## config.mk

```make
export PLATFORM = asap7
export DESIGN_NAME = nn_layer_sequencer_flat
export DESIGN_NICKNAME = d
export VERILOG_FILES = /design/src/rtl/nn_layer_sequencer_pkg.sv /design/src/rtl/nn_layer_sequencer_if.sv /design/src/rtl/nn_layer_sequencer_index_counter.sv /design/src/rtl/nn_layer_sequencer.sv /design/src/flat_wrapper.sv
export SDC_FILE = /design/constraint.sdc
export NUM_CORES = 1
export LEC_CHECK = 0
export BUFFER_PORTS_ARGS = -buffer_cell BUFx2_ASAP7_75t_R
export CAP_MARGIN = 20
export CELL_PAD_IN_SITES_DETAIL_PLACEMENT = 0
export CELL_PAD_IN_SITES_GLOBAL_PLACEMENT = 1
export CORE_UTILIZATION = 40
export CORNER = WC
export CTS_CLUSTER_SIZE = 28
export DETAILED_ROUTE_END_ITERATION = 10
export GPL_TIMING_DRIVEN = 0
export HOLD_SLACK_MARGIN = 8.0
export PLACE_DENSITY = 0.76
export SETUP_SLACK_MARGIN = 5.0
export SYNTH_ARGS = -nofsm -noshare
export SYNTH_HDL_FRONTEND = slang
export SYNTH_SLANG_ARGS = --single-unit
```

## constraint.sdc

```tcl
# times in ps, capacitances in fF
create_clock -name clk -period 778 [get_ports clk]
set_clock_uncertainty 10 [all_clocks]
set_input_delay 77.8 -clock clk [delete_from_list [all_inputs] [get_ports clk]]
set_output_delay 77.8 -clock clk [all_outputs]
set_load 0.5 [all_outputs]
```

## src/rtl/nn_layer_sequencer_pkg.sv

```systemverilog
// Shared widths, FSM state encodings and table-depth helper for the layer sequencer.
// Pure declarations; no logic, no latency, no flow control.
`timescale 1ns/1ps
package nn_layer_sequencer_pkg;

  localparam int DEF_LAYER_WIDTH = 3;
  localparam int DEF_DIM_WIDTH   = 8;
  localparam int DEF_ADDR_WIDTH  = 16;

  localparam logic [2:0] ST_IDLE  = 3'd0;
  localparam logic [2:0] ST_CHECK = 3'd1;
  localparam logic [2:0] ST_RUN   = 3'd2;
  localparam logic [2:0] ST_GAP   = 3'd3;
  localparam logic [2:0] ST_DONE  = 3'd4;
  localparam logic [2:0] ST_ERR   = 3'd5;

  function automatic int max_layers(input int layer_width);
    return 1 << layer_width;
  endfunction

endpackage

```

## src/rtl/nn_layer_sequencer_if.sv

```systemverilog
// Control, shape-config and MAC-handshake bundle of the layer sequencer.
// master = controller/MAC side, slave = sequencer; mac_valid/mac_ready is the only backpressure.
`timescale 1ns/1ps
interface nn_layer_sequencer_if
  import nn_layer_sequencer_pkg::*;
#(
  parameter int LAYER_WIDTH = DEF_LAYER_WIDTH,
  parameter int DIM_WIDTH   = DEF_DIM_WIDTH,
  parameter int ADDR_WIDTH  = DEF_ADDR_WIDTH
);

  logic                   cfg_we;
  logic [LAYER_WIDTH-1:0] cfg_addr;
  logic [DIM_WIDTH-1:0]   cfg_data;
  logic                   start;
  logic                   busy;
  logic                   done;
  logic                   err;
  logic                   mac_valid;
  logic                   mac_ready;
  logic [DIM_WIDTH-1:0]   weight_idx;
  logic [DIM_WIDTH-1:0]   node_idx;
  logic [LAYER_WIDTH-1:0] layer_idx;
  logic [ADDR_WIDTH-1:0]  weight_addr;
  logic                   node_last;
  logic                   layer_last;
  logic                   mem_select;

  modport master (
    output cfg_we, cfg_addr, cfg_data, start, mac_ready,
    input  busy, done, err, mac_valid, weight_idx, node_idx, layer_idx,
           weight_addr, node_last, layer_last, mem_select
  );

  modport slave (
    input  cfg_we, cfg_addr, cfg_data, start, mac_ready,
    output busy, done, err, mac_valid, weight_idx, node_idx, layer_idx,
           weight_addr, node_last, layer_last, mem_select
  );

endinterface

```

## src/rtl/nn_layer_sequencer_index_counter.sv

```systemverilog
// Wrapping index counter: counts 0..limit-1 on en, returns to 0 on en & last; clear has priority.
// Count is registered (1-cycle update); holds whenever en is low, so it stalls with the caller.
`timescale 1ns/1ps
module nn_index_counter #(
  parameter int WIDTH = 8
) (
  input  logic             clk,
  input  logic             reset_n,
  input  logic             clear,
  input  logic             en,
  input  logic [WIDTH-1:0] limit,
  output logic [WIDTH-1:0] count,
  output logic             last
);

  logic [WIDTH-1:0] count_q, count_d;

  // limit 0 underflows to all-ones, so an empty dimension never reports last
  assign last  = (count_q == (limit - 1'b1));
  assign count = count_q;

  always_comb begin
    count_d = count_q;
    if (clear) begin
      count_d = '0;
    end else if (en) begin
      count_d = last ? '0 : count_q + 1'b1;
    end
  end

  always_ff @(posedge clk or negedge reset_n) begin
    if (!reset_n) begin
      count_q <= '0;
    end else begin
      count_q <= count_d;
    end
  end

endmodule

```

## src/rtl/nn_layer_sequencer.sv

```systemverilog
// Walks weight/node/layer indices of a dense NN from a writable shape table; first MAC pair 2 cycles after start.
// Indices and weight_addr advance only on mac_valid & mac_ready; one bubble cycle between layers.
`timescale 1ns/1ps
module nn_layer_sequencer
  import nn_layer_sequencer_pkg::*;
#(
  parameter int LAYER_WIDTH = DEF_LAYER_WIDTH,
  parameter int DIM_WIDTH   = DEF_DIM_WIDTH,
  parameter int ADDR_WIDTH  = DEF_ADDR_WIDTH
) (
  input  logic               clk,
  input  logic               reset_n,
  nn_layer_sequencer_if.slave bus
);

  localparam int MAX_LAYERS = max_layers(LAYER_WIDTH);

  logic [DIM_WIDTH-1:0]   shape_q [MAX_LAYERS];
  logic [2:0]             state_q, state_d;
  logic                   mac_valid_q, mac_valid_d;
  logic                   err_q, err_d;
  logic [LAYER_WIDTH-1:0] layer_q, layer_d;
  logic [ADDR_WIDTH-1:0]  addr_q, addr_d;

  logic                   busy;
  logic                   start_acc;
  logic                   step;
  logic                   w_last, n_last;
  logic [DIM_WIDTH-1:0]   w_cnt, n_cnt;
  logic [LAYER_WIDTH-1:0] layer_nxt;
  logic [LAYER_WIDTH:0]   layer_plus2;
  logic [LAYER_WIDTH-1:0] layer_p2_idx;
  logic                   final_layer;

  assign busy      = (state_q == ST_CHECK) || (state_q == ST_RUN) || (state_q == ST_GAP);
  assign start_acc = (state_q == ST_IDLE) && bus.start;
  assign step      = mac_valid_q && bus.mac_ready;

  assign layer_nxt    = layer_q + 1'b1;
  assign layer_plus2  = {1'b0, layer_q} + (LAYER_WIDTH+1)'(2);
  assign layer_p2_idx = layer_plus2[LAYER_WIDTH-1:0];
  // The last table slot is an implicit terminator; the wrapped index is masked by the first term
  assign final_layer  = (layer_plus2 == (LAYER_WIDTH+1)'(MAX_LAYERS)) ||
                        (shape_q[layer_p2_idx] == '0);

  // Table is writable whenever no inference is in flight, including the start cycle itself
  always_ff @(posedge clk or negedge reset_n) begin
    if (!reset_n) begin
      for (int i = 0; i < MAX_LAYERS; i++) begin
        shape_q[i] <= '0;
      end
    end else if (bus.cfg_we && !busy) begin
      shape_q[bus.cfg_addr] <= bus.cfg_data;
    end
  end

  nn_index_counter #(.WIDTH(DIM_WIDTH)) u_weight_cnt (
    .clk     (clk),
    .reset_n (reset_n),
    .clear   (start_acc),
    .en      (step),
    .limit   (shape_q[layer_q]),
    .count   (w_cnt),
    .last    (w_last)
  );

  nn_index_counter #(.WIDTH(DIM_WIDTH)) u_node_cnt (
    .clk     (clk),
    .reset_n (reset_n),
    .clear   (start_acc),
    .en      (step && w_last),
    .limit   (shape_q[layer_nxt]),
    .count   (n_cnt),
    .last    (n_last)
  );

  always_comb begin
    state_d     = state_q;
    mac_valid_d = mac_valid_q;
    err_d       = err_q;
    layer_d     = layer_q;
    addr_d      = addr_q;
    case (state_q)
      ST_IDLE: begin
        if (bus.start) begin
          state_d = ST_CHECK;
          err_d   = 1'b0;
          layer_d = '0;
          addr_d  = '0;
        end
      end
      ST_CHECK: begin
        if ((shape_q[0] == '0) || (shape_q[1] == '0)) begin
          state_d = ST_ERR;
          err_d   = 1'b1;
        end else begin
          state_d     = ST_RUN;
          mac_valid_d = 1'b1;
        end
      end
      ST_RUN: begin
        if (step) begin
          addr_d = addr_q + 1'b1;
          if (w_last && n_last) begin
            mac_valid_d = 1'b0;
            state_d     = final_layer ? ST_DONE : ST_GAP;
          end
        end
      end
      ST_GAP: begin
        layer_d     = layer_nxt;
        mac_valid_d = 1'b1;
        state_d     = ST_RUN;
      end
      ST_DONE:  state_d = ST_IDLE;
      ST_ERR:   state_d = ST_IDLE;
      default:  state_d = ST_IDLE;
    endcase
  end

  always_ff @(posedge clk or negedge reset_n) begin
    if (!reset_n) begin
      state_q     <= ST_IDLE;
      mac_valid_q <= 1'b0;
      err_q       <= 1'b0;
      layer_q     <= '0;
      addr_q      <= '0;
    end else begin
      state_q     <= state_d;
      mac_valid_q <= mac_valid_d;
      err_q       <= err_d;
      layer_q     <= layer_d;
      addr_q      <= addr_d;
    end
  end

  assign bus.busy        = busy;
  assign bus.done        = (state_q == ST_DONE);
  assign bus.err         = err_q;
  assign bus.mac_valid   = mac_valid_q;
  assign bus.weight_idx  = w_cnt;
  assign bus.node_idx    = n_cnt;
  assign bus.layer_idx   = layer_q;
  assign bus.weight_addr = addr_q;
  assign bus.node_last   = mac_valid_q && w_last;
  assign bus.layer_last  = mac_valid_q && w_last && n_last;
  assign bus.mem_select  = layer_q[0];

endmodule

```

## src/flat_wrapper.sv

```systemverilog
// flat-port wrapper written by rule: the top's interface ports become plain ports
module nn_layer_sequencer_flat import nn_layer_sequencer_pkg::*;
#(
  parameter int LAYER_WIDTH = DEF_LAYER_WIDTH,
  parameter int DIM_WIDTH   = DEF_DIM_WIDTH,
  parameter int ADDR_WIDTH  = DEF_ADDR_WIDTH
)
  (clk, reset_n, bus_cfg_we, bus_cfg_addr, bus_cfg_data, bus_start, bus_mac_ready, bus_busy, bus_done, bus_err, bus_mac_valid, bus_weight_idx, bus_node_idx, bus_layer_idx, bus_weight_addr, bus_node_last, bus_layer_last, bus_mem_select);
  nn_layer_sequencer_if #(.LAYER_WIDTH(LAYER_WIDTH), .DIM_WIDTH(DIM_WIDTH), .ADDR_WIDTH(ADDR_WIDTH)) bus_i ();
  input  logic clk;
  input  logic reset_n;
  input wire logic [$bits(bus_i.cfg_we)-1:0] bus_cfg_we;
  input wire logic [$bits(bus_i.cfg_addr)-1:0] bus_cfg_addr;
  input wire logic [$bits(bus_i.cfg_data)-1:0] bus_cfg_data;
  input wire logic [$bits(bus_i.start)-1:0] bus_start;
  input wire logic [$bits(bus_i.mac_ready)-1:0] bus_mac_ready;
  output wire logic [$bits(bus_i.busy)-1:0] bus_busy;
  output wire logic [$bits(bus_i.done)-1:0] bus_done;
  output wire logic [$bits(bus_i.err)-1:0] bus_err;
  output wire logic [$bits(bus_i.mac_valid)-1:0] bus_mac_valid;
  output wire logic [$bits(bus_i.weight_idx)-1:0] bus_weight_idx;
  output wire logic [$bits(bus_i.node_idx)-1:0] bus_node_idx;
  output wire logic [$bits(bus_i.layer_idx)-1:0] bus_layer_idx;
  output wire logic [$bits(bus_i.weight_addr)-1:0] bus_weight_addr;
  output wire logic [$bits(bus_i.node_last)-1:0] bus_node_last;
  output wire logic [$bits(bus_i.layer_last)-1:0] bus_layer_last;
  output wire logic [$bits(bus_i.mem_select)-1:0] bus_mem_select;
  assign bus_i.cfg_we = bus_cfg_we;
  assign bus_i.cfg_addr = bus_cfg_addr;
  assign bus_i.cfg_data = bus_cfg_data;
  assign bus_i.start = bus_start;
  assign bus_i.mac_ready = bus_mac_ready;
  assign bus_busy = bus_i.busy;
  assign bus_done = bus_i.done;
  assign bus_err = bus_i.err;
  assign bus_mac_valid = bus_i.mac_valid;
  assign bus_weight_idx = bus_i.weight_idx;
  assign bus_node_idx = bus_i.node_idx;
  assign bus_layer_idx = bus_i.layer_idx;
  assign bus_weight_addr = bus_i.weight_addr;
  assign bus_node_last = bus_i.node_last;
  assign bus_layer_last = bus_i.layer_last;
  assign bus_mem_select = bus_i.mem_select;
  nn_layer_sequencer #(.LAYER_WIDTH(LAYER_WIDTH), .DIM_WIDTH(DIM_WIDTH), .ADDR_WIDTH(ADDR_WIDTH)) u_core (.clk(clk), .reset_n(reset_n), .bus(bus_i));
endmodule
```

==> qor.txt, run 1 <==
fillers -> 1,462
share of cells above drive strength 1 -> 32.67%
DIE HEIGHT -> 18.38 µm
Distinct cells, synth -> 42
initial core utilization -> 40.61%
Setup TNS Final -> -261.3 ps
die area -> 337.7 µm²
Final Non-Filler Cells -> 1,179
power density over the cells -> 1981 nW/µm²
WL/cell -> 2.249 µm
Pleak -> 1.702 µW
worst hold path class -> input port to flip-flop
n_diodes -> 0
Post-synth ARST share -> 100.0%
dpl cells -> 1,105
WP data arrival -> 782 ps
Cell Area, Synth -> 107.3 µm²
Vias -> 8,523
global-route wire length before repair -> 4.069 mm
Pwr Total -> 255.0 µW
Antenna Nets Post-Route -> 0
critical path class -> flip-flop to output port
total gr overflow -> 0
Post-DP HPWL -> 2.002 mm
PortBufs -> 57
DRT Wirelength -> 2.651 mm
drt drc -> 0
failing checks -> setup timing
# Max-Cap Violations -> 0
Slew HR -> 55.25%
WP data required -> 690 ps
final setup vio count -> 11
H-tree levels -> 3
clk sinks -> 104
outcome -> complete, but fails checks
worst vdd ir -> 0.001594 V
Core Util, Final -> 48.73%
row count -> 60
area occupied by multi-input gates -> 60.61 µm²
TritonCTS clock tree -> done
CP max FO -> 10
Die Width -> 18.38 µm
clock tree root driver cell -> BUFx4
Avg Inst Size Synth -> 0.1304 µm²
CP endpoint kind -> output port
Hold Fails Final Rpt -> 0
vias in the first global route -> 7,512
fin crit share -> 111.7%
YS warnings -> 1
pin count of the biggest net entering global routing -> 45
Final WS setup -> -91.38 ps
Slew Viols, Final -> 0
gr usage total -> 9.331%
I/O pins -> 58
cells after synthesis -> 823
CTS Buffer Depth -> 2
DR iter-0 viols -> 186
DR vias/cell -> 7.229
min Tclk post-route -> 869.4 ps
Max Clk Rate -> 1150 MHz
Pre-antenna DRT Iters -> 3
CORE AREA -> 264.2 µm²
Layout area overhead -> 19.98%
Num CTS Buffers -> 9
RSZ-0062 raised after global routing -> true
worst skew pair latency -> 104 ps
CTS clk-pin slew, worst paths -> 57 ps
startpoint types -> flip-flop
fin nets -> 1,070
Main synth FF type -> DFFASRHQNx1
Seq/Total Area, Yosys -> 36.74%
FF/Latch Area -> 39.42 µm²
worst slew pin tran -> 143.2 ps
setup slack, reg-to-reg -> -15 ps
register bit total from synthesis -> 104
GP Congestion -> 0.5539
report_power, final:
group | switching, µW | internal (µW) | total (µW) | leakage [µW]
sequential | 11.3 | 115 | 127 | 0.294
combinational | 24.1 | 30.3 | 55.9 | 1.38
clock | 49.9 | 22.6 | 72.5 | 0.0302
layout make-up:
type                    count  area share, %
plain buffers              52          4.247
well taps                 120          2.718
tie cells                 104          3.534
clock buffers               9         0.7136
multi-input cells         592          47.08
clock inverters             7         0.9514
repair buffers            117          7.521
inverters                  74          2.605
flip-flops and latches    104          30.63
worst max-delay path, cell delays in order (launching register included):
cell and delay [ps]:
DFFASRHQNx1 118, BUFx3 43, BUFx6f 33, BUFx6f 35
OA211x2 52, OR5x1 79, AO221x1 58, NOR2x1 32
AND5x1 64, OR3x1 26, AND4x2 54, BUFx6f 29
AND2x2 27, BUFx2 24
state kept, by name, indices dropped and copies added (netlist names):
signal and count:
u_core.bus.err 1, u_core.bus.layer_idx 3, u_core.bus.mac_valid 1, u_core.bus.weight_addr 16
u_core.shape_q 64, u_core.state_q 3, u_core.u_node_cnt.count 8, u_core.u_weight_cnt.count 8
cell families after synthesis:
family | after synthesis | synth area share (%)
flops | 104 | 36.74
other cells | 1 | 0.04077
buf+inv | 126 | 7.311
xor+xnor | 18 | 2.691
compound gates | 221 | 22.24
simple gates | 353 | 30.97
synthesized netlist by cell type (5+ instances only):
master / count / area (µm²)
AND2x2: 57 / 4.986
OA22x2: 5 / 0.7290
OA21x2: 15 / 1.531
BUFx3: 9 / 0.7873
AO21x1: 118 / 10.32
AOI21x1: 12 / 1.400
AOI211x1: 7 / 1.225
BUFx2: 38 / 2.770
AND5x1: 10 / 1.166
OAI22x1: 5 / 0.7290
NOR2x1: 90 / 7.873
AND4x1: 15 / 1.531
AND3x1: 36 / 3.149
XNOR2x2: 17 / 2.726
OR5x1: 11 / 1.283
OA211x2: 26 / 3.033
DFFASRHQNx1: 104 / 39.42
INVx1: 72 / 3.149
OAI21x1: 10 / 1.166
OR4x1: 15 / 1.531
AO32x1: 7 / 0.8165
NAND3x1: 14 / 2.245
NAND2x1: 47 / 4.112
OR3x1: 37 / 3.237
OR2x2: 17 / 1.487
what timing repair did:
action,4_1_cts,5_1_grt
cloned,1,0
hold buffers,10,1
setup buffers,33,13
hold endpoints to repair,84,9
endpoints found under the setup margin,15,20
pin swaps,15,11
resized for setup,28,17
placed cells by master (no fill, tap or decap), drive strengths merged, types with 2 or more instances in the layout:
cell / Yosys / final
TIEHI: 1 / 104
AO22: 2 / 2
OR3: 37 / 37
OA211: 26 / 26
INV: 74 / 79
OA222: 2 / 2
OR4: 15 / 15
OAI22: 5 / 5
NOR3: 3 / 3
CKINVDC: 0 / 2
BUF: 52 / 178
OA21: 15 / 15
AND4: 15 / 15
OAI21: 10 / 10
AND2: 57 / 57
OR5: 11 / 11
NAND3: 14 / 14
AND3: 36 / 36
AO31: 3 / 3
DFFASRHQN: 104 / 104
AOI211: 7 / 7
AND5: 10 / 10
AOI21: 12 / 12
NAND2: 48 / 48
NOR2: 90 / 90
OR2: 17 / 17
AO211: 3 / 3
AO221: 3 / 3
OA22: 5 / 5
AO32: 7 / 7
AO21: 119 / 119
XNOR2: 17 / 17
through the flow:
stage	hold WS (ps)	worst slack, ps	instance area, µm²
after detailed placement	83.41	-90.18	120.3
after global placement	89.33	-83.21	119.5
final	27.16	-91.38	128.7
after floorplan	39.55	29.50	111.8
after CTS	9.656	-93.29	127.0
after global routing	20.08	-117.6	128.7
per-layer routing:
layer	vias to the layer above	track usage [%]	wire length, µm
M7	-	0	0
M6	0	0	0
M5	0	1.868	55
M4	44	1.969	188
M3	442	19.13	1331
M2	4820	22.52	1076
M1	3217	-	-
final timing paths:
| kind | cells after the start | to | startpoint |
|---|---|---|---|
| max reg2reg | 15 | u_core.u_node_cnt.count[1] | u_core.bus.layer_idx[1] |
| min reg2reg | 1 | u_core.bus.weight_addr[11] | u_core.bus.weight_addr[11] |
| max | 13 | bus_layer_last | u_core.bus.layer_idx[1] |
| max in group asynchronous | 4 | u_core.shape_q[10] | reset_n |
| min | 3 | u_core.shape_q[45] | bus_cfg_data[5] |
| min in group asynchronous | 4 | u_core.u_weight_cnt.count[7] | reset_n |
Note: power is estimated with default switching activity, not from simulation.
==> run 2, diff against run 1 <==
--- a/config.mk
+++ b/config.mk
@@ -5,6 +5,7 @@
 export SDC_FILE = /design/constraint.sdc
 export NUM_CORES = 1
 export LEC_CHECK = 0
+export ABC_AREA = 1
 export BUFFER_PORTS_ARGS = -buffer_cell BUFx2_ASAP7_75t_R
 export CAP_MARGIN = 20
 export CELL_PAD_IN_SITES_DETAIL_PLACEMENT = 0
==> qor.txt, run 2 <==
share of the synthesized area in the top cell type -> 34.03%
Distinct cells, synth -> 37
WP data arrival -> 743 ps
H-tree levels -> 3
drt drc -> 0
switching part of the total power -> 34.26%
Adder-Cell Fraction of Synth Area -> 0%
failing checks -> setup timing
Final WS setup -> -52.83 ps
placed cell areas -> 128.9 µm²
Clock power frac -> 28.9%
Avg Inst Size Synth -> 0.1240 µm²
Num CTS Buffers -> 9
M4 Resource Use GR -> 2.125%
Vias -> 8,811
Worst path top cell family by delay -> simple AND/OR/NAND/NOR gates
commonest non-fill, non-tap cell in the layout -> INVx1
Pre-antenna DRT Iters -> 3
CP endpoint kind -> output port
Crit path largest cell delay -> 113 ps
cell mode on critical path -> NOR2x1
share of cells above drive strength 1 -> 25.28%
Final Cell Area -> 138.8 µm²
critical-path cell list -> BUFx3 > INVx6 > BUFx6f > NOR2x1 > OAI21x1 > AOI21x1 > NOR2x2 > NAND3x2 > XOR2x2 > XOR2x2 > NOR2x1 > NAND2x1 > NOR2x1 > AND2x2 > AND2x2 > BUFx3
area share of and/or/nand/nor cells after synthesis -> 29.34%
M3 usage -> 20.17%
WP data required -> 690 ps
Main synth FF type -> DFFASRHQNx1
M2 Track Usage GR -> 23.08%
CP max FO -> 7
synth cell count leaders -> 131 x INVx1, 131 x NOR2x1, 129 x NAND2x1
I/O pins -> 58
Cell Area, Synth -> 115.9 µm²
Layout area overhead -> 19.77%
final setup vio count -> 2
Final Non-Filler Cells -> 1,291
Seq/Total Area, Yosys -> 34.03%
worst skew pair latency -> 103 ps
fin crit share -> 106.8%
dpl cells -> 1,220
initial core utilization -> 40.82%
YS warnings -> 1
register bit total from synthesis -> 104
CTS clk-pin slew, worst paths -> 50 ps
clock tree root driver cell -> BUFx4
Post-DP HPWL -> 2.203 mm
Logic pwr share -> 26.9%
Slew HR -> 35.99%
Hold Fails Final Rpt -> 0
# Max-Cap Violations -> 0
worst hold path class -> input port to flip-flop
post-synth top area cell -> DFFASRHQNx1
DR iter-0 viols -> 201
startpoint types -> flip-flop
critical-path cell with the highest stage delay -> DFFASRHQNx1
worst slew pin tran -> 204.8 ps
clk sinks -> 104
P_sw -> 81.65 µW
GP Congestion -> 0.5951
gr usage total -> 9.685%
PortBufs -> 57
Largest register FFs -> 64
power density over the cells -> 1718 nW/µm²
outcome -> complete, but fails checks
total internal power -> 154.9 µW
top cells by area, synth -> DFFASRHQNx1 34%, NOR2x1 9.9%, NAND2x1 9.7%
worst vdd ir -> 0.001030 V
largest family of logic cells by synthesized area -> simple AND/OR/NAND/NOR gates
CP bufs+invs -> 4
commonest non-fill, non-tap cells in the layout -> 129 x INVx1, 122 x BUFx2, 122 x NOR2x1, 111 x NAND2x1
DIE HEIGHT -> 19.02 µm
fillers -> 1,550
row count -> 62
Die Width -> 19.02 µm
fin nets -> 1,178
CTS Buffer Depth -> 2
WL/cell -> 2.217 µm
Compound-Gate Fraction of Synth Area -> 24.72%
pin count of the biggest net entering global routing -> 44
RSZ-0062 raised after global routing -> true
vias in the first global route -> 7,967
n_diodes -> 0
DRT Wirelength -> 2.862 mm
die area -> 361.7 µm²
cells after synthesis -> 934
Slew Viols, Final -> 0
GRT Max-Usage Layer -> M2
global-route wire length before repair -> 4.343 mm
CORE AREA -> 283.8 µm²
Antenna Nets Post-Route -> 0
xor/xnor share of the synthesized area -> 3.058%
TritonCTS clock tree -> done
min Tclk post-route -> 830.8 ps
sequential power share -> 44.1%
Post-synth ARST share -> 100.0%
Top reg by flops -> u_core.shape_q
DR vias/cell -> 6.825
Max Clk Rate -> 1204 MHz
total gr overflow -> 0
critical path class -> flip-flop to output port
Pleak -> 1.823 µW
run 2: power by group through the flow:
stage               Combinational (µW)  Clock, µW  Sequential (µW)
CTS                               64.7       70.0              105
global route                      68.2       73.7              106
floorplan                         44.9          0              107
global placement                  61.6          0              108
detailed placement                63.3          0              108
finish                            64.2       69.0              105
run 2: repair_timing:
item	4_1_cts	5_1_grt
setup endpoints to repair	12	6
setup buffers	34	8
gates cloned	3	1
hold endpoints to repair	47	0
pin swaps	35	21
resized for setup	70	9
hold buffers	9	0
run 2: final cells by class:
type / instances / area (µm²) / area share, %
Buffer: 48 / 5.424 / 3.909
Clock buffer: 12 / 1.341 / 0.9667
Clock inverter: 4 / 0.3353 / 0.2417
Inverter: 137 / 6.240 / 4.497
Multi-Input combinational cell: 644 / 68.00 / 49.01
Sequential cell: 104 / 39.42 / 28.41
Tap cell: 124 / 3.616 / 2.606
Tie cell: 104 / 4.549 / 3.278
Timing Repair Buffer: 114 / 9.827 / 7.082
run 2: kinds of logic (layout without fill, tap and decap cells):
group	after synthesis	in the layout
AOI/OAI and AO/OA	257	257
and+or+nand+nor	365	365
xor gates and xnor gates	22	22
buffers and inverters	185	315
other	1	104
DFF	104	104
run 2: routing by layer:
metal | wire, µm | vias up | part of all wire, %
M3 | 1452 | 405 | 51
M4 | 229 | 55 | 8.0
M7 | 0 | - | 0
M2 | 1128 | 4982 | 39
M1 | - | 3369 | -
M5 | 52 | 0 | 1.8
M6 | 0 | 0 | 0
run 2: stage by stage:
| stage | util (%) | TNS [ps] | hold slack [ps] | power, µW | setup slack, ps |
|---|---|---|---|---|---|
| after floorplan | - | 0 | 39.55 | 152.0 | 62.00 |
| after global placement | 45.14 | -35.39 | 72.49 | 170.0 | -25.49 |
| after detailed placement | 45.42 | -48.10 | 72.04 | 171.4 | -30.15 |
| after CTS | 48.48 | -78.64 | 18.04 | 239.9 | -52.22 |
| after global routing | 48.89 | -146.7 | 12.72 | 247.7 | -86.41 |
| final | 48.89 | -79.79 | 20.82 | 238.4 | -52.83 |
run 2: final timing paths:
path / start / end / slack [ps] / cells after the start
min: bus_cfg_data[2] / u_core.shape_q[34] / 21 / 3
min in group asynchronous: reset_n / u_core.shape_q[43] / 28 / 4
min reg2reg: u_core.u_node_cnt.count[6] / u_core.u_node_cnt.count[6] / 73 / 1
max: u_core.bus.layer_idx[0] / bus_layer_last / -53 / 16
max reg2reg: u_core.bus.layer_idx[1] / u_core.bus.mac_valid / 27 / 18
max in group asynchronous: reset_n / u_core.u_weight_cnt.count[3] / 620 / 4
run 2: tightest hold or removal path, delay by kind of cell:
family                 cells  cell delay, ps
buffers and inverters      2              53
AOI/OAI and AO/OA          1              35
